This design was run with modified .lib files in place of the original ASAP7 PDK's. Gate delays, capacitances and power were changed (see the excerpt below), so these are not the results of the original ASAP7. The PDK's .lef, .gds and wire RC files are unchanged.

$ cat config.mk
export PLATFORM = asap7
export DESIGN_NAME = dot_product_flat
export DESIGN_NICKNAME = d
export VERILOG_FILES = /design/src/rtl/dot_product_pkg.sv /design/src/rtl/dot_product_if.sv /design/src/rtl/sat_q32.sv /design/src/rtl/dot_product.sv /design/src/flat_wrapper.sv
export SDC_FILE = /design/constraint.sdc
export NUM_CORES = 2
export LEC_CHECK = 0
export ABC_AREA = 1
export BUFFER_PORTS_ARGS = -buffer_cell BUFx2_ASAP7_75t_R
export CELL_PAD_IN_SITES_DETAIL_PLACEMENT = 0
export CELL_PAD_IN_SITES_GLOBAL_PLACEMENT = 1
export CORE_UTILIZATION = 30
export CORNER = WC
export CTS_CLUSTER_SIZE = 14
export DETAILED_ROUTE_END_ITERATION = 12
export PLACE_DENSITY = 0.56
export SYNTH_ARGS = -nofsm -noshare
export SYNTH_HDL_FRONTEND = slang
export SYNTH_HIERARCHICAL = 1
export SYNTH_MINIMUM_KEEP_SIZE = 0
export SYNTH_SLANG_ARGS = --single-unit
export WC_NLDM_LIB_FILES = /design/modified/asap7sc7p5t_AO_RVT_SS_nldm_211120.lib /design/modified/asap7sc7p5t_INVBUF_RVT_SS_nldm_220122.lib /design/modified/asap7sc7p5t_OA_RVT_SS_nldm_211120.lib /design/modified/asap7sc7p5t_SIMPLE_RVT_SS_nldm_211120.lib /design/modified/asap7sc7p5t_SEQ_RVT_SS_nldm_220123.lib
$ cat constraint.sdc
# times in ps, capacitances in fF
create_clock -name clock -period 3120 [get_ports clock]
set_input_delay 624 -clock clock [delete_from_list [all_inputs] [get_ports clock]]
set_output_delay 624 -clock clock [all_outputs]
set_load 2 [all_outputs]
$ cat src/rtl/dot_product_pkg.sv
// Shared fixed-point math definitions: operand widths, default Q format and FSM encoding.
package dot_product_pkg;

  localparam int unsigned QBitsDefault = 16;
  localparam int unsigned DataW        = 32;
  localparam int unsigned AccW         = 66;
  localparam int unsigned VecLen       = 3;

  typedef logic [DataW-1:0]              word_t;
  typedef logic [VecLen-1:0][DataW-1:0]  vec_t;
  typedef logic signed [AccW-1:0]        acc_t;

  typedef logic [1:0] state_t;
  localparam state_t StIdle  = 2'd0;
  localparam state_t StMac   = 2'd1;
  localparam state_t StWrite = 2'd2;

endpackage

$ cat src/rtl/dot_product_if.sv
// FIFO-side handshake bundle for the dot-product stage: input FIFO pop side and output FIFO push side.
interface dot_product_if;
  import dot_product_pkg::*;

  vec_t  x;
  vec_t  y;
  logic  in_empty;
  logic  in_rd_en;
  word_t out;
  logic  out_ovf;
  logic  out_full;
  logic  out_wr_en;

  // master: the surrounding FIFOs / environment; slave: the dot-product stage
  modport master (
    output x, y, in_empty, out_full,
    input  in_rd_en, out, out_ovf, out_wr_en
  );

  modport slave (
    input  x, y, in_empty, out_full,
    output in_rd_en, out, out_ovf, out_wr_en
  );

endinterface

$ cat src/rtl/sat_q32.sv
// Saturates a 66-bit signed value to the signed 32-bit range, flagging any clipping.
module sat_q32
  import dot_product_pkg::*;
(
  input  acc_t  din,
  output word_t dout,
  output logic  ovf
);

  logic fits;

  // Fits when every bit above bit 31 is a copy of the sign bit.
  assign fits = (&din[AccW-1:DataW-1]) | ~(|din[AccW-1:DataW-1]);

  always_comb begin
    dout = din[DataW-1:0];
    ovf  = 1'b0;
    if (!fits) begin
      dout = din[AccW-1] ? 32'h8000_0000 : 32'h7FFF_FFFF;
      ovf  = 1'b1;
    end
  end

endmodule

$ cat src/rtl/dot_product.sv
// Three-element signed fixed-point dot product: pop one FIFO entry, MAC over three cycles with one
// shared multiplier, then push a saturated Q-format result.
module dot_product
  import dot_product_pkg::*;
#(
  parameter int unsigned Q_BITS = QBitsDefault
) (
  input  logic         clock,
  input  logic         reset,
  dot_product_if.slave bus
);

  state_t      state_q, state_d;
  logic [1:0]  idx_q, idx_d;
  acc_t        acc_q, acc_d;
  vec_t        xr_q, xr_d, yr_q, yr_d;
  word_t       out_q, out_d;
  logic        ovf_q, ovf_d;

  word_t       x_sel, y_sel;
  logic signed [2*DataW-1:0] prod;
  acc_t        acc_sum, acc_shift;
  word_t       sat_out;
  logic        sat_ovf;
  logic        pop, push;

  always_comb begin
    x_sel = xr_q[0];
    y_sel = yr_q[0];
    if (idx_q == 2'd1) begin
      x_sel = xr_q[1];
      y_sel = yr_q[1];
    end else if (idx_q == 2'd2) begin
      x_sel = xr_q[2];
      y_sel = yr_q[2];
    end
  end

  assign prod      = $signed(x_sel) * $signed(y_sel);
  assign acc_sum   = acc_q + acc_t'(prod);
  assign acc_shift = acc_sum >>> Q_BITS;

  sat_q32 u_sat (
    .din  (acc_shift),
    .dout (sat_out),
    .ovf  (sat_ovf)
  );

  // Gated by reset so no pop is requested while reset is held.
  assign pop  = reset && (state_q == StIdle) && !bus.in_empty;
  assign push = reset && (state_q == StWrite) && !bus.out_full;

  always_comb begin
    state_d = state_q;
    idx_d   = idx_q;
    acc_d   = acc_q;
    xr_d    = xr_q;
    yr_d    = yr_q;
    out_d   = out_q;
    ovf_d   = ovf_q;
    unique case (state_q)
      StIdle: begin
        if (pop) begin
          xr_d    = bus.x;
          yr_d    = bus.y;
          acc_d   = '0;
          idx_d   = 2'd0;
          state_d = StMac;
        end
      end
      StMac: begin
        acc_d = acc_sum;
        if (idx_q == 2'd2) begin
          idx_d   = 2'd0;
          out_d   = sat_out;
          ovf_d   = sat_ovf;
          state_d = StWrite;
        end else begin
          idx_d = idx_q + 2'd1;
        end
      end
      StWrite: begin
        if (push) state_d = StIdle;
      end
      default: state_d = StIdle;
    endcase
  end

  always_ff @(posedge clock or negedge reset) begin
    if (!reset) begin
      state_q <= StIdle;
      idx_q   <= 2'd0;
      acc_q   <= '0;
      xr_q    <= '0;
      yr_q    <= '0;
      out_q   <= '0;
      ovf_q   <= 1'b0;
    end else begin
      state_q <= state_d;
      idx_q   <= idx_d;
      acc_q   <= acc_d;
      xr_q    <= xr_d;
      yr_q    <= yr_d;
      out_q   <= out_d;
      ovf_q   <= ovf_d;
    end
  end

  assign bus.in_rd_en  = pop;
  assign bus.out_wr_en = push;
  assign bus.out       = out_q;
  assign bus.out_ovf   = ovf_q;

endmodule

$ cat src/flat_wrapper.sv
// flat-port wrapper written by rule: the top's interface ports become plain ports
module dot_product_flat import dot_product_pkg::*;
#(
  parameter int unsigned Q_BITS = QBitsDefault
)
  (clock, reset, bus_x, bus_y, bus_in_empty, bus_out_full, bus_in_rd_en, bus_out, bus_out_ovf, bus_out_wr_en);
  dot_product_if bus_i ();
  input  logic clock;
  input  logic reset;
  input wire logic [$bits(bus_i.x)-1:0] bus_x;
  input wire logic [$bits(bus_i.y)-1:0] bus_y;
  input wire logic [$bits(bus_i.in_empty)-1:0] bus_in_empty;
  input wire logic [$bits(bus_i.out_full)-1:0] bus_out_full;
  output wire logic [$bits(bus_i.in_rd_en)-1:0] bus_in_rd_en;
  output wire logic [$bits(bus_i.out)-1:0] bus_out;
  output wire logic [$bits(bus_i.out_ovf)-1:0] bus_out_ovf;
  output wire logic [$bits(bus_i.out_wr_en)-1:0] bus_out_wr_en;
  assign bus_i.x = bus_x;
  assign bus_i.y = bus_y;
  assign bus_i.in_empty = bus_in_empty;
  assign bus_i.out_full = bus_out_full;
  assign bus_in_rd_en = bus_i.in_rd_en;
  assign bus_out = bus_i.out;
  assign bus_out_ovf = bus_i.out_ovf;
  assign bus_out_wr_en = bus_i.out_wr_en;
  dot_product #(.Q_BITS(Q_BITS)) u_core (.clock(clock), .reset(reset), .bus(bus_i));
endmodule
$ cat asap7_excerpts/config.mk
# Excerpt of asap7/config.mk
# The design's config.mk overrides what is set with ?=.
export DONT_USE_CELLS          = *x1p*_ASAP7* *xp*_ASAP7*
export DONT_USE_CELLS          += SDF* ICG*
export MIN_ROUTING_LAYER       ?= M2
export MIN_CLK_ROUTING_LAYER   ?= M4
export MAX_ROUTING_LAYER       ?= M7
$ cat asap7_excerpts/tech.lef
# Excerpt of asap7/lef/asap7_tech_1x_201209.lef
LAYER M2
  TYPE ROUTING ;
  DIRECTION HORIZONTAL ;
  WIDTH 0.018 ;
  PITCH 0.045 0.036 ;
END M2
LAYER M3
  TYPE ROUTING ;
  DIRECTION VERTICAL ;
  PITCH 0.036 ;
  WIDTH 0.018 ;
END M3
LAYER M4
  TYPE ROUTING ;
  DIRECTION HORIZONTAL ;
  PITCH 0.048 ;
  WIDTH 0.024 ;
END M4
LAYER M5
  TYPE ROUTING ;
  DIRECTION VERTICAL ;
  PITCH 0.048 ;
  WIDTH 0.024 ;
END M5
LAYER M6
  TYPE ROUTING ;
  DIRECTION HORIZONTAL ;
  PITCH 0.064 ;
  WIDTH 0.032 ;
END M6
LAYER M7
  TYPE ROUTING ;
  DIRECTION VERTICAL ;
  PITCH 0.064 ;
  WIDTH 0.032 ;
  TYPE ROUTING ;
  DIRECTION VERTICAL ;
END M7
# Excerpt of asap7/lef/asap7sc7p5t_28_R_1x_220121a.lef
SITE asap7sc7p5t
  CLASS CORE ;
  SIZE 0.054 BY 0.270 ;
END asap7sc7p5t
$ cat asap7_excerpts/setRC.tcl
# Excerpt of asap7/setRC.tcl
# kohm/um and fF/um, for estimates until the routed wires are extracted.
set_layer_rc -layer M2 -resistance 4.62311E-02 -capacitance 1.84542E-01
set_layer_rc -layer M3 -resistance 3.63251E-02 -capacitance 1.53955E-01
set_layer_rc -layer M4 -resistance 2.03083E-02 -capacitance 1.89434E-01
set_layer_rc -layer M5 -resistance 1.93005E-02 -capacitance 1.71593E-01
set_layer_rc -layer M6 -resistance 1.18619E-02 -capacitance 1.76146E-01
set_layer_rc -layer M7 -resistance 1.25311E-02 -capacitance 1.47030E-01
set_wire_rc -signal -resistance 3.23151E-02 -capacitance 1.73323E-01
set_wire_rc -clock -resistance 5.13971E-02 -capacitance 1.44549E-01
$ cat asap7_excerpts/modified/cells.lib
/* Modified .lib (not the original ASAP7 values) */
/* An excerpt, not the whole library; the values are the modified ones that the flow read. Cells:
   for some kinds of gate, the type with the most total area after synthesis. It also covers part of
   the worst setup path after synthesis. Some of that path's arcs have their delay table, with only
   the index points near the path's slews and loads. Of an arc's conditions, only those that set its
   delay on the path are kept. Further tables are examples, with their first few index points only.
   Units and nominal conditions, the same in each file, are given once. Everything else is left out.
   */
/* /design/modified/asap7sc7p5t_AO_RVT_SS_nldm_211120.lib (modified) */
library (asap7sc7p5t_AO_RVT_SS_nldm_211120) {
  delay_model : table_lookup;
  capacitive_load_unit (1,ff);
  leakage_power_unit : "1pW";
  time_unit : "1ps";
  voltage_unit : "1V";
  nom_voltage : 0.63;
  lu_table_template (delay_template_7x7_x1) {
    variable_1 : input_net_transition;
    variable_2 : total_output_net_capacitance;
  }
  cell (AO21x1_ASAP7_75t_R) {
    area : 0.08748;
    leakage_power () {
      value : 1643.44;
    }
    pin (Y) {
      direction : output;
      function : "(A1 * A2) + (B)";
      timing () {
        related_pin : "A1";
        timing_sense : positive_unate;
        timing_type : combinational;
        cell_rise (delay_template_7x7_x1) {
          index_1 ("40, 80");
          index_2 ("0.72, 1.44");
          values ( \
            "41.0351, 47.655", \
            "49.1777, 55.8844" \
          );
        }
      }
    }
    pin (A1) {
      direction : input;
      capacitance : 0.565957;
      rise_capacitance : 0.565957;
      fall_capacitance : 0.557766;
    }
    pin (A2) {
      direction : input;
      capacitance : 0.581077;
      rise_capacitance : 0.580815;
      fall_capacitance : 0.581077;
    }
    pin (B) {
      direction : input;
      capacitance : 0.582055;
      rise_capacitance : 0.577875;
      fall_capacitance : 0.582055;
    }
  }
}
/* /design/modified/asap7sc7p5t_INVBUF_RVT_SS_nldm_220122.lib (modified) */
library (asap7sc7p5t_INVBUF_RVT_SS_nldm_211120) {
  lu_table_template (delay_template_7x7_x1) {
    variable_1 : input_net_transition;
    variable_2 : total_output_net_capacitance;
  }
  cell (BUFx2_ASAP7_75t_R) {
    area : 0.0729;
    leakage_power () {
      value : 1961.34;
    }
    pin (Y) {
      direction : output;
      function : "A";
    }
    pin (A) {
      direction : input;
      capacitance : 0.440655;
      rise_capacitance : 0.440655;
      fall_capacitance : 0.440546;
    }
  }
  cell (BUFx6f_ASAP7_75t_R) {
    area : 0.1458;
    pin (Y) {
      direction : output;
      function : "A";
      timing () {
        related_pin : "A";
        timing_sense : positive_unate;
        timing_type : combinational;
        cell_fall (delay_template_7x7_x1) {
          index_1 ("40, 80");
          index_2 ("5.76, 11.52");
          values ( \
            "32.0589, 36.664", \
            "40.5771, 45.457" \
          );
        }
      }
    }
    pin (A) {
      direction : input;
      capacitance : 0.973739;
      rise_capacitance : 0.973739;
      fall_capacitance : 0.972677;
    }
  }
  cell (INVx1_ASAP7_75t_R) {
    area : 0.04374;
    leakage_power () {
      value : 1315.31;
    }
    pin (Y) {
      direction : output;
      function : "!A";
    }
    pin (A) {
      direction : input;
      capacitance : 0.509314;
      rise_capacitance : 0.509314;
      fall_capacitance : 0.508739;
    }
  }
  cell (INVx4_ASAP7_75t_R) {
    area : 0.08748;
    pin (Y) {
      direction : output;
      function : "!A";
      timing () {
        related_pin : "A";
        timing_sense : negative_unate;
        timing_type : combinational;
        cell_fall (delay_template_7x7_x1) {
          index_1 ("80, 160, 320");
          index_2 ("2.88, 5.76, 11.52, 23.04");
          values ( \
            "29.888, 40.3148, 56.0079, 78.6407", \
            "40.196, 54.6812, 76.5903, 108.714", \
            "53.798, 74.3795, 104.891, 149.556" \
          );
        }
      }
    }
    pin (A) {
      direction : input;
      capacitance : 1.91043;
      rise_capacitance : 1.91043;
      fall_capacitance : 1.90875;
    }
  }
}
/* /design/modified/asap7sc7p5t_OA_RVT_SS_nldm_211120.lib (modified) */
library (asap7sc7p5t_OA_RVT_SS_nldm_211120) {
  lu_table_template (delay_template_7x7_x1) {
    variable_1 : input_net_transition;
    variable_2 : total_output_net_capacitance;
  }
  cell (OAI21x1_ASAP7_75t_R) {
    area : 0.11664;
    leakage_power () {
      value : 3226.56;
    }
    pin (Y) {
      direction : output;
      function : "(!A1 * !A2) + (!B)";
      timing () {
        related_pin : "A2";
        timing_sense : negative_unate;
        timing_type : combinational;
        cell_rise (delay_template_7x7_x1) {
          index_1 ("5, 10, 20");
          index_2 ("0.72, 1.44");
          values ( \
            "16.0688, 21.012", \
            "17.5194, 22.4653", \
            "20.2369, 25.2072" \
          );
        }
      }
    }
    pin (A1) {
      direction : input;
      capacitance : 0.904851;
      rise_capacitance : 0.904851;
      fall_capacitance : 0.896262;
    }
    pin (A2) {
      direction : input;
      capacitance : 0.769443;
      rise_capacitance : 0.769443;
      fall_capacitance : 0.767799;
    }
    pin (B) {
      direction : input;
      capacitance : 1.02745;
      rise_capacitance : 1.02664;
      fall_capacitance : 1.02745;
    }
  }
}
/* /design/modified/asap7sc7p5t_SIMPLE_RVT_SS_nldm_211120.lib (modified) */
library (asap7sc7p5t_SIMPLE_RVT_SS_nldm_211120) {
  lu_table_template (delay_template_7x7_x1) {
    variable_1 : input_net_transition;
    variable_2 : total_output_net_capacitance;
  }
  power_lut_template (power_template_7x7_x1) {
    variable_1 : input_transition_time;
    variable_2 : total_output_net_capacitance;
  }
  cell (AND2x2_ASAP7_75t_R) {
    area : 0.08748;
    leakage_power () {
      value : 2348.8;
    }
    pin (Y) {
      direction : output;
      function : "(A * B)";
    }
    pin (A) {
      direction : input;
      capacitance : 0.451971;
      rise_capacitance : 0.451971;
      fall_capacitance : 0.441526;
    }
    pin (B) {
      direction : input;
      capacitance : 0.495292;
      rise_capacitance : 0.494787;
      fall_capacitance : 0.495292;
    }
  }
  cell (AND3x1_ASAP7_75t_R) {
    area : 0.08748;
    pin (Y) {
      direction : output;
      function : "(A * B * C)";
      timing () {
        related_pin : "C";
        timing_sense : positive_unate;
        timing_type : combinational;
        cell_rise (delay_template_7x7_x1) {
          index_1 ("20, 40");
          index_2 ("0.72, 1.44");
          values ( \
            "41.2042, 47.6613", \
            "45.3572, 51.8394" \
          );
        }
      }
    }
    pin (A) {
      direction : input;
      capacitance : 0.554155;
      rise_capacitance : 0.552516;
      fall_capacitance : 0.554155;
    }
    pin (B) {
      direction : input;
      capacitance : 0.516244;
      rise_capacitance : 0.516244;
      fall_capacitance : 0.507004;
    }
    pin (C) {
      direction : input;
      capacitance : 0.515446;
      rise_capacitance : 0.515446;
      fall_capacitance : 0.50442;
    }
  }
  cell (FAx1_ASAP7_75t_R) {
    area : 0.20412;
    leakage_power () {
      value : 4339.85;
    }
    pin (CON) {
      direction : output;
      function : "(!A * !B) + (!A * !CI) + (!B * !CI)";
      timing () {
        related_pin : "A";
        timing_sense : negative_unate;
        timing_type : combinational;
        cell_rise (delay_template_7x7_x1) {
          index_1 ("5, 10, 20");
          index_2 ("0.72, 1.44, 2.88");
          values ( \
            "44.4069, 58.6131, 86.7868", \
            "47.0008, 61.2505, 89.4917", \
            "51.5827, 65.883, 94.0978" \
          );
        }
      }
      internal_power () {
        related_pin : "CI";
        when : "(!A * B)";
        rise_power (power_template_7x7_x1) {
          index_1 ("5, 10");
          index_2 ("0.72, 1.44, 2.88");
          values ( \
            "0.101699, 0.102061, 0.102538", \
            "0.101079, 0.101705, 0.102301" \
          );
        }
      }
    }
    pin (SN) {
      direction : output;
      function : "(A * B * !CI) + (A * !B * CI) + (!A * B * CI) + (!A * !B * !CI)";
    }
    pin (A) {
      direction : input;
      capacitance : 1.84956;
      rise_capacitance : 1.84956;
      fall_capacitance : 1.84593;
    }
    pin (B) {
      direction : input;
      capacitance : 2.02375;
      rise_capacitance : 2.02263;
      fall_capacitance : 2.02375;
    }
    pin (CI) {
      direction : input;
      capacitance : 1.53571;
      rise_capacitance : 1.53065;
      fall_capacitance : 1.53571;
    }
  }
  cell (NAND2x1_ASAP7_75t_R) {
    area : 0.08748;
    leakage_power () {
      value : 1815.42;
    }
    pin (Y) {
      direction : output;
      function : "(!A) + (!B)";
      timing () {
        related_pin : "A";
        timing_sense : negative_unate;
        timing_type : combinational;
        cell_rise (delay_template_7x7_x1) {
          index_1 ("40, 80, 160");
          index_2 ("0.72, 1.44");
          values ( \
            "40.5709, 48.8144", \
            "54.7788, 66.0298", \
            "74.4159, 89.8521" \
          );
        }
      }
    }
    pin (A) {
      direction : input;
      capacitance : 0.749168;
      rise_capacitance : 0.749168;
      fall_capacitance : 0.72286;
    }
    pin (B) {
      direction : input;
      capacitance : 0.7488;
      rise_capacitance : 0.748725;
      fall_capacitance : 0.7488;
    }
  }
  cell (NOR2x1_ASAP7_75t_R) {
    area : 0.08748;
    leakage_power () {
      value : 1704.19;
    }
    pin (Y) {
      direction : output;
      function : "(!A * !B)";
      timing () {
        related_pin : "A";
        timing_sense : negative_unate;
        timing_type : combinational;
        cell_fall (delay_template_7x7_x1) {
          index_1 ("20, 40, 80, 160, 320");
          index_2 ("0.72, 1.44, 2.88, 5.76");
          values ( \
            "16.8836, 20.4845, 27.4059, 41.0826", \
            "22.9489, 27.4946, 34.8814, 48.3688", \
            "31.6048, 37.7143, 47.7204, 63.5564", \
            "43.9588, 52.3884, 66.4626, 87.9525", \
            "62.0488, 73.4485, 92.5769, 122.399" \
          );
        }
      }
      internal_power () {
        related_pin : "B";
        rise_power (power_template_7x7_x1) {
          index_1 ("5, 10");
          index_2 ("0.72, 1.44, 2.88");
          values ( \
            "0.136088, 0.138068, 0.139156", \
            "0.132439, 0.134815, 0.136802" \
          );
        }
      }
    }
    pin (A) {
      direction : input;
      capacitance : 0.817978;
      rise_capacitance : 0.79439;
      fall_capacitance : 0.817978;
    }
    pin (B) {
      direction : input;
      capacitance : 0.831419;
      rise_capacitance : 0.831419;
      fall_capacitance : 0.82992;
    }
  }
  cell (OR3x1_ASAP7_75t_R) {
    area : 0.08748;
    leakage_power () {
      value : 2703.91;
    }
    pin (Y) {
      direction : output;
      function : "(A) + (B) + (C)";
      timing () {
        related_pin : "A";
        timing_sense : positive_unate;
        timing_type : combinational;
        cell_rise (delay_template_7x7_x1) {
          index_1 ("5, 10, 20");
          index_2 ("0.72, 1.44");
          values ( \
            "18.2883, 22.9213", \
            "19.9462, 24.6021", \
            "23.2526, 27.8837" \
          );
        }
      }
    }
    pin (A) {
      direction : input;
      capacitance : 0.444835;
      rise_capacitance : 0.444835;
      fall_capacitance : 0.444236;
    }
    pin (B) {
      direction : input;
      capacitance : 0.413831;
      rise_capacitance : 0.40849;
      fall_capacitance : 0.413831;
    }
    pin (C) {
      direction : input;
      capacitance : 0.414253;
      rise_capacitance : 0.407017;
      fall_capacitance : 0.414253;
    }
  }
  cell (TIEHIx1_ASAP7_75t_R) {
    area : 0.04374;
    leakage_power () {
      value : 1.79435;
    }
    pin (H) {
      direction : output;
      function : "1";
    }
  }
  cell (XOR2x2_ASAP7_75t_R) {
    area : 0.16038;
    leakage_power () {
      value : 5529.77;
    }
    pin (Y) {
      direction : output;
      function : "(A * !B) + (!A * B)";
      timing () {
        related_pin : "A";
        timing_sense : negative_unate;
        timing_type : combinational;
        when : "B";
        cell_fall (delay_template_7x7_x1) {
          index_1 ("20, 40");
          index_2 ("1.44, 2.88, 5.76");
          values ( \
            "39.9602, 44.1131, 51.2491", \
            "44.9707, 49.1351, 56.2957" \
          );
        }
      }
    }
    pin (A) {
      direction : input;
      capacitance : 0.881145;
      rise_capacitance : 0.814847;
      fall_capacitance : 0.881145;
    }
    pin (B) {
      direction : input;
      capacitance : 0.937202;
      rise_capacitance : 0.937202;
      fall_capacitance : 0.928878;
    }
  }
}
/* /design/modified/asap7sc7p5t_SEQ_RVT_SS_nldm_220123.lib (modified) */
library (asap7sc7p5t_SEQ_RVT_SS_nldm_220123) {
  lu_table_template (delay_template_7x7) {
    variable_1 : input_net_transition;
    variable_2 : total_output_net_capacitance;
  }
  power_lut_template (passive_power_template_7x1) {
    variable_1 : input_transition_time;
  }
  cell (DFFASRHQNx1_ASAP7_75t_R) {
    area : 0.37908;
    leakage_power () {
      value : 7688.43;
    }
    pin (QN) {
      direction : output;
      function : "IQN";
      timing () {
        related_pin : "CLK";
        timing_sense : non_unate;
        timing_type : rising_edge;
        cell_rise (delay_template_7x7) {
          index_1 ("5, 10");
          index_2 ("0.72, 1.44, 2.88");
          values ( \
            "108.592, 120.3, 139.715", \
            "111.244, 122.974, 142.383" \
          );
        }
      }
    }
    pin (CLK) {
      direction : input;
      capacitance : 0.355865;
      rise_capacitance : 0.355865;
      fall_capacitance : 0.355385;
      internal_power () {
        when : "(!D * !RESETN * !SETN * !QN)";
        rise_power (passive_power_template_7x1) {
          index_1 ("5, 10");
          values ( \
            "0.208023, 0.206482" \
          );
        }
      }
    }
    pin (D) {
      direction : input;
      capacitance : 0.432805;
      rise_capacitance : 0.432805;
      fall_capacitance : 0.427788;
    }
    pin (RESETN) {
      direction : input;
      capacitance : 0.5773;
      rise_capacitance : 0.5773;
      fall_capacitance : 0.574874;
    }
    pin (SETN) {
      direction : input;
      capacitance : 0.841656;
      rise_capacitance : 0.841656;
      fall_capacitance : 0.841238;
    }
    ff (IQN,IQNN) {
      clear : "!SETN";
      clocked_on : "CLK";
      next_state : "!D";
      preset : "!RESETN";
    }
  }
}
Results with the modified .lib:
# The excerpt's cells in the synthesized netlist

Instances and area:

| cell                          | number | area of all instances (um2) |
|---|---|---|
| FAx1                          | 1102   | 224.940 |
| DFFASRHQNx1                   | 295    | 111.829 |
| NOR2x1                        | 1138   | 99.552 |
| INVx1                         | 2012   | 88.005 |
| XOR2x2                        | 368    | 59.020 |
| NAND2x1                       | 438    | 38.316 |
| AO21x1                        | 434    | 37.966 |
| BUFx2                         | 311    | 22.672 |
| OAI21x1                       | 166    | 19.362 |
| AND2x2                        | 121    | 10.585 |
| AND3x1                        | 67     | 5.861 |
| BUFx6f                        | 11     | 1.604 |
| OR3x1                         | 11     | 0.962 |
| INVx4                         | 2      | 0.175 |
| TIEHIx1                       | 1      | 0.044 |
| types not in the excerpt (30) | 368    | 49.033 |
| all cells                     | 6845   | 769.926 |

# Worst setup path after synthesis, arc by arc

OpenSTA, ideal clock, no wires.

Kind: register to register
Launch clock arrival: 0.0 ps

Arc by arc:

| cell            | arc       | transitions  | slew at the input (ps) | fanout | load capacitance (fF) | arc delay (ps) | arrival at the output (ps) |
|---|---|---|---|---|---|---|---|
| DFFASRHQNx1     | CLK -> QN | rise -> rise | 0.0                    | 2      | 2.43                  | 130.9          | 130.9 |
| INVx4           | A -> Y    | rise -> fall | 80.2                   | 7      | 6.02                  | 41.1           | 172.0 |
| NAND2x2         | B -> Y    | fall -> rise | 43.7                   | 6      | 4.96                  | 56.8           | 228.8 |
| BUFx6f          | A -> Y    | rise -> rise | 70.6                   | 10     | 8.53                  | 38.5           | 267.3 |
| BUFx2           | A -> Y    | rise -> rise | 23.0                   | 10     | 8.31                  | 44.4           | 311.7 |
| BUFx2           | A -> Y    | rise -> rise | 52.6                   | 10     | 6.25                  | 46.4           | 358.0 |
| BUFx2           | A -> Y    | rise -> rise | 41.2                   | 10     | 6.38                  | 44.3           | 402.3 |
| BUFx3           | A -> Y    | rise -> rise | 41.7                   | 10     | 7.38                  | 39.6           | 441.9 |
| BUFx2           | A -> Y    | rise -> rise | 33.9                   | 10     | 7.38                  | 45.0           | 486.8 |
| BUFx2           | A -> Y    | rise -> rise | 47.4                   | 10     | 6.88                  | 46.9           | 533.7 |
| BUFx3           | A -> Y    | rise -> rise | 44.7                   | 10     | 7.37                  | 40.2           | 573.9 |
| BUFx2           | A -> Y    | rise -> rise | 33.9                   | 10     | 7.93                  | 46.4           | 620.3 |
| [36 not listed] | --        | --           | --                     | --     | --                    | --             | -- |
| AO21x1          | A1 -> Y   | rise -> rise | 43.3                   | 1      | 0.81                  | 42.6           | 2737.4 |
| XOR2x2          | A -> Y    | rise -> fall | 24.3                   | 2      | 1.84                  | 42.2           | 2779.6 |
| INVx2           | A -> Y    | fall -> rise | 19.1                   | 34     | 26.34                 | 121.5          | 2901.1 |
| NOR2x1          | A -> Y    | rise -> fall | 243.5                  | 1      | 0.72                  | 53.4           | 2954.5 |
| NAND2x1         | A -> Y    | fall -> rise | 54.9                   | 1      | 0.79                  | 46.8           | 3001.3 |
| NOR2x1          | A -> Y    | rise -> fall | 48.9                   | 2      | 1.61                  | 30.7           | 3032.1 |
| NAND3x1         | C -> Y    | fall -> rise | 30.8                   | 1      | 0.79                  | 45.3           | 3077.4 |
| OAI22x1         | B1 -> Y   | rise -> fall | 49.9                   | 5      | 4.19                  | 43.2           | 3120.6 |
| BUFx6f          | A -> Y    | fall -> fall | 56.8                   | 10     | 7.68                  | 37.2           | 3157.8 |
| OAI21x1         | A2 -> Y   | fall -> rise | 17.7                   | 1      | 0.52                  | 18.2           | 3176.0 |
| AND3x1          | C -> Y    | rise -> rise | 29.3                   | 1      | 0.58                  | 41.9           | 3217.8 |
| AO21x1          | B -> Y    | rise -> rise | 20.6                   | 1      | 0.43                  | 29.2           | 3247.1 |

Arrival time: 3247.1 ps
Required time: 3068.7 ps
Path slack: -178.4 ps

Results with the modified .lib:
==> metrics.txt <==
# TYPE chip_impl_metric gauge
chip_impl_info{name="status",value="finished, final reports clean"} 1
chip_impl_metric{name="gr-total-overflow",unit=""} 0
chip_impl_metric{name="die_w",unit="um"} 52.7
chip_impl_info{name="cpMaxStageDelayCell",value="FAx1"} 1
chip_impl_metric{name="postRouteAntennaNets",unit=""} 0
chip_impl_metric{name="max-slew-margin-rel",unit="%"} 9.52
chip_impl_metric{name="cts_buffer_depth",unit=""} 3
chip_impl_metric{name="place.detailed.hpwl",unit="mm"} 20.4
chip_impl_metric{name="final_hold_viol_count",unit=""} 0
chip_impl_metric{name="max_slew.worst_pin.slew",unit="ps"} 290
chip_impl_info{name="worstSetupStartpoint",value="u_core/idx_q[0]"} 1
chip_impl_metric{name="firstDrtPassIters",unit=""} 5
chip_impl_metric{name="final.period_utilization",unit="%"} 97.1
chip_impl_metric{name="postSynthAreaPerCell",unit="sq um"} 0.112
chip_impl_metric{name="drt-wirelength-per-cell",unit="um"} 3.05
chip_impl_info{name="rr_startpoint",value="u_core/idx_q[0]"} 1
chip_impl_metric{name="ctsHoldBuffers",unit=""} 0
chip_impl_metric{name="max-cap-violations",unit=""} 0
chip_impl_metric{name="synth_cell_type_count",unit=""} 45
chip_impl_metric{name="number_of_remaining_drc_errors",unit=""} 0
chip_impl_metric{name="sequential_share_of_the_synthesized_area",unit="%"} 14.5
chip_impl_info{name="startpoint_type",value="flip-flop"} 1
chip_impl_metric{name="worst-endpoint-arrival",unit="ps"} 3076
chip_impl_metric{name="routed_via_count",unit=""} 55460
chip_impl_metric{name="r2r_setup_slack",unit="ps"} 91
chip_impl_info{name="synth.top_cells.by_area",value="FAx1, DFFASRHQNx1, NOR2x1"} 1
chip_impl_metric{name="slew_violations",unit=""} 0
chip_impl_metric{name="finalWorstPathRequiredPeriod",unit="ps"} 3029
chip_impl_metric{name="post_drt_via_cell_ratio",unit=""} 6.99
chip_impl_info{name="worst-setup-path-type",value="flip-flop to flip-flop"} 1
chip_impl_metric{name="cts.reportedPaths.clkPinSlew",unit="ps"} 16
chip_impl_metric{name="finClkSkew",unit="ps"} 16.5
chip_impl_info{name="most_frequently_used_cell_type_in_the_post_synthesis_netlist",value="INVx1"} 1
chip_impl_metric{name="clock_latency_of_the_later_clocked_register_in_the_worst_skew_pair",unit="ps"} 106
chip_impl_metric{name="final_cells",unit=""} 7935
chip_impl_metric{name="postSynth.asyncResetShare",unit="%"} 100
chip_impl_metric{name="antenna_cells",unit=""} 0
chip_impl_metric{name="numClockSinks",unit=""} 295
chip_impl_info{name="yosysTopAreaCell",value="FAx1"} 1
chip_impl_metric{name="synth_cells",unit=""} 6845
chip_impl_metric{name="total_routing_usage_gr",unit="%"} 10.5
chip_impl_metric{name="synth_top_cell_area_share",unit="%"} 29.2
chip_impl_info{name="hold_path_startpoint",value="u_core/acc_q[8]"} 1
chip_impl_metric{name="detail_route.wirelength",unit="mm"} 24.2
chip_impl_metric{name="worstPathMaxFanout",unit=""} 52
chip_impl_metric{name="cts_inserted_buffers",unit=""} 26
chip_impl_metric{name="maximum_cell_stage_delay_along_the_critical_path",unit="ps"} 214
chip_impl_metric{name="mappedNetlistArea",unit="sq um"} 770
chip_impl_metric{name="yosys_register_bits",unit=""} 295
chip_impl_info{name="tritoncts",value="built"} 1
chip_impl_metric{name="grt_pass1_wl",unit="mm"} 35.0
chip_impl_info{name="synth_common_cells",value="INVx1, NOR2x1, FAx1"} 1
chip_impl_metric{name="grt_max_degree",unit=""} 110
chip_impl_metric{name="fp.dieArea",unit="sq um"} 2770
chip_impl_info{name="hold_path_class",value="flip-flop to flip-flop"} 1
chip_impl_metric{name="setup_viol_count_final",unit=""} 0
chip_impl_metric{name="post_route_cells_drive_above_1_share",unit="%"} 18.1
chip_impl_metric{name="start_util",unit="%"} 30.1
chip_impl_metric{name="finalNetCount",unit=""} 8664
chip_impl_metric{name="cp.required",unit="ps"} 3167
chip_impl_metric{name="num_io_pins",unit=""} 231
chip_impl_metric{name="ys_warn_count",unit=""} 34
chip_impl_metric{name="die_y",unit="um"} 52.7
chip_impl_metric{name="gp_congestion",unit=""} 0.626
chip_impl_metric{name="drtIter0Drc",unit=""} 1367
chip_impl_info{name="path_common_cell",value="FAx1"} 1
chip_impl_metric{name="first_global_vias",unit=""} 51177
chip_impl_info{name="critical_path.endpoint_type",value="flip-flop"} 1
chip_impl_metric{name="fillCellCount",unit=""} 13274
chip_impl_metric{name="hold-path-cell-count",unit=""} 1
chip_impl_info{name="ys_dominant_reg_cell",value="DFFASRHQNx1"} 1
chip_impl_info{name="cts-root-buf",value="BUFx16f"} 1
chip_impl_metric{name="port_buffers",unit=""} 230
chip_impl_metric{name="placement_rows",unit=""} 187
chip_impl_info{name="worstReg2RegEnd",value="u_core/bus.out[3]"} 1
chip_impl_metric{name="worst-r2r-cell-count",unit=""} 44
chip_impl_metric{name="placed_cells",unit=""} 7802
chip_impl_metric{name="clock_tree.htree_level_count",unit=""} 1
chip_impl_metric{name="achievable-frequency",unit="MHz"} 330
chip_impl_info{name="hold_end",value="u_core/acc_q[8]"} 1
chip_impl_metric{name="fp.coreArea",unit="sq um"} 2550
chip_impl_metric{name="area_growth_syn_to_layout",unit="%"} 8.39
## metal layers
layer,track usage (%),vias to the layer above,routed length (um)
M7,0.00792,-,18
M6,0,6,1
M5,1.38,6,496
M4,2.43,273,2140
M3,21.2,3313,11900
M2,26.1,34003,9670
M1,-,17859,-
## sequential cells by signal, summed over array words and instances (netlist names)
register and flops:
u_core/state_q 2, u_core/idx_q 2, u_core/bus.out_ovf 1, u_core/acc_q 66, u_core/yr_q 96, u_core/xr_q 96, u_core/bus.out 32
## how the worst max path moves through the flow
stage                     slack (ps)  cells after the start                 to
after CTS                        0.3                     45  u_core/bus.out[3]
after detailed placement        -161                     44  u_core/bus.out[3]
after global routing              -9                     49  u_core/bus.out[3]
after global placement          -144                     44  u_core/bus.out[5]
after floorplan                    8                     54  u_core/bus.out[1]
final                             91                     44  u_core/bus.out[3]
## critical path, delay by kind of cell (launching register included)
| family | cells | cell delay, ps |
|---|---|---|
| DFF | 1 | 122 |
| AOI/OAI and AO/OA | 10 | 442 |
| buffers and inverters | 16 | 742 |
| xor gates and xnor gates | 2 | 118 |
| adders and majority gates | 8 | 1215 |
| and+or+nand+nor | 8 | 269 |
## metrics by stage
step | setup TNS [ps] | cell area [sq um] | setup slack (ps) | hold slack (ps) | util [%]
2_1_floorplan | 0 | 783 | 8.04 | 109 | -
3_3_place_gp | -4488 | 812 | -144 | 114 | 31.8
3_5_place_dp | -5026 | 812 | -161 | 113 | 31.8
4_1_cts | 0 | 826 | 0.293 | 115 | 32.3
5_1_grt | -72.1 | 835 | -9.04 | 119 | 32.7
6_report | 0 | 835 | 90.8 | 113 | 32.7
## cell type report
cell class                      count  area, sq um  area share (%)
Tie cell                          295         12.9            1.55
Tap cell                          563         16.4            1.97
Clock buffer                       31         11.8            1.42
Inverter                         2033         90.6            10.9
Sequential cell                   295          112            13.4
Timing Repair Buffer              529         45.7            5.47
Multi-Input combinational cell   4184          544            65.2
Clock inverter                      3        0.977           0.117
Timing Repair inverter              2        0.190          0.0227
## cells by family (layout without fill, tap and decap cells)
logic type / after synthesis / count (layout) / synth area share, %
AO/OA/AOI/OAI: 811 / 811 / 11.0
XOR/XNOR: 440 / 440 / 9.18
flip-flops: 295 / 295 / 14.5
buffers and inverters: 2365 / 2598 / 14.9
AND/OR/NAND/NOR: 1817 / 1817 / 21.0
other: 1 / 295 / 0.00568
adder cells (fa/ha/maj): 1116 / 1116 / 29.5
## placed cells by master (no fill, tap or decap), drive strengths merged, types with 122 or more instances in the layout
cell,Yosys,routed
INV,2033,2035
NOR2,1144,1144
FA,1102,1102
BUF,332,560
NAND2,444,444
AO21,434,434
XOR2,374,374
DFFASRHQN,295,295
TIEHI,1,295
OAI21,166,166
AND2,122,122
## timing repair
action	in CTS	in global routing
gates resized for setup	4	33
endpoints found under the setup margin	33	33
setup buffers	14	83
gates cloned	1	1
pin swaps	29	120
Power is not shown: default switching activity piles up to over one toggle a cycle in this logic, so the estimate is an artifact.
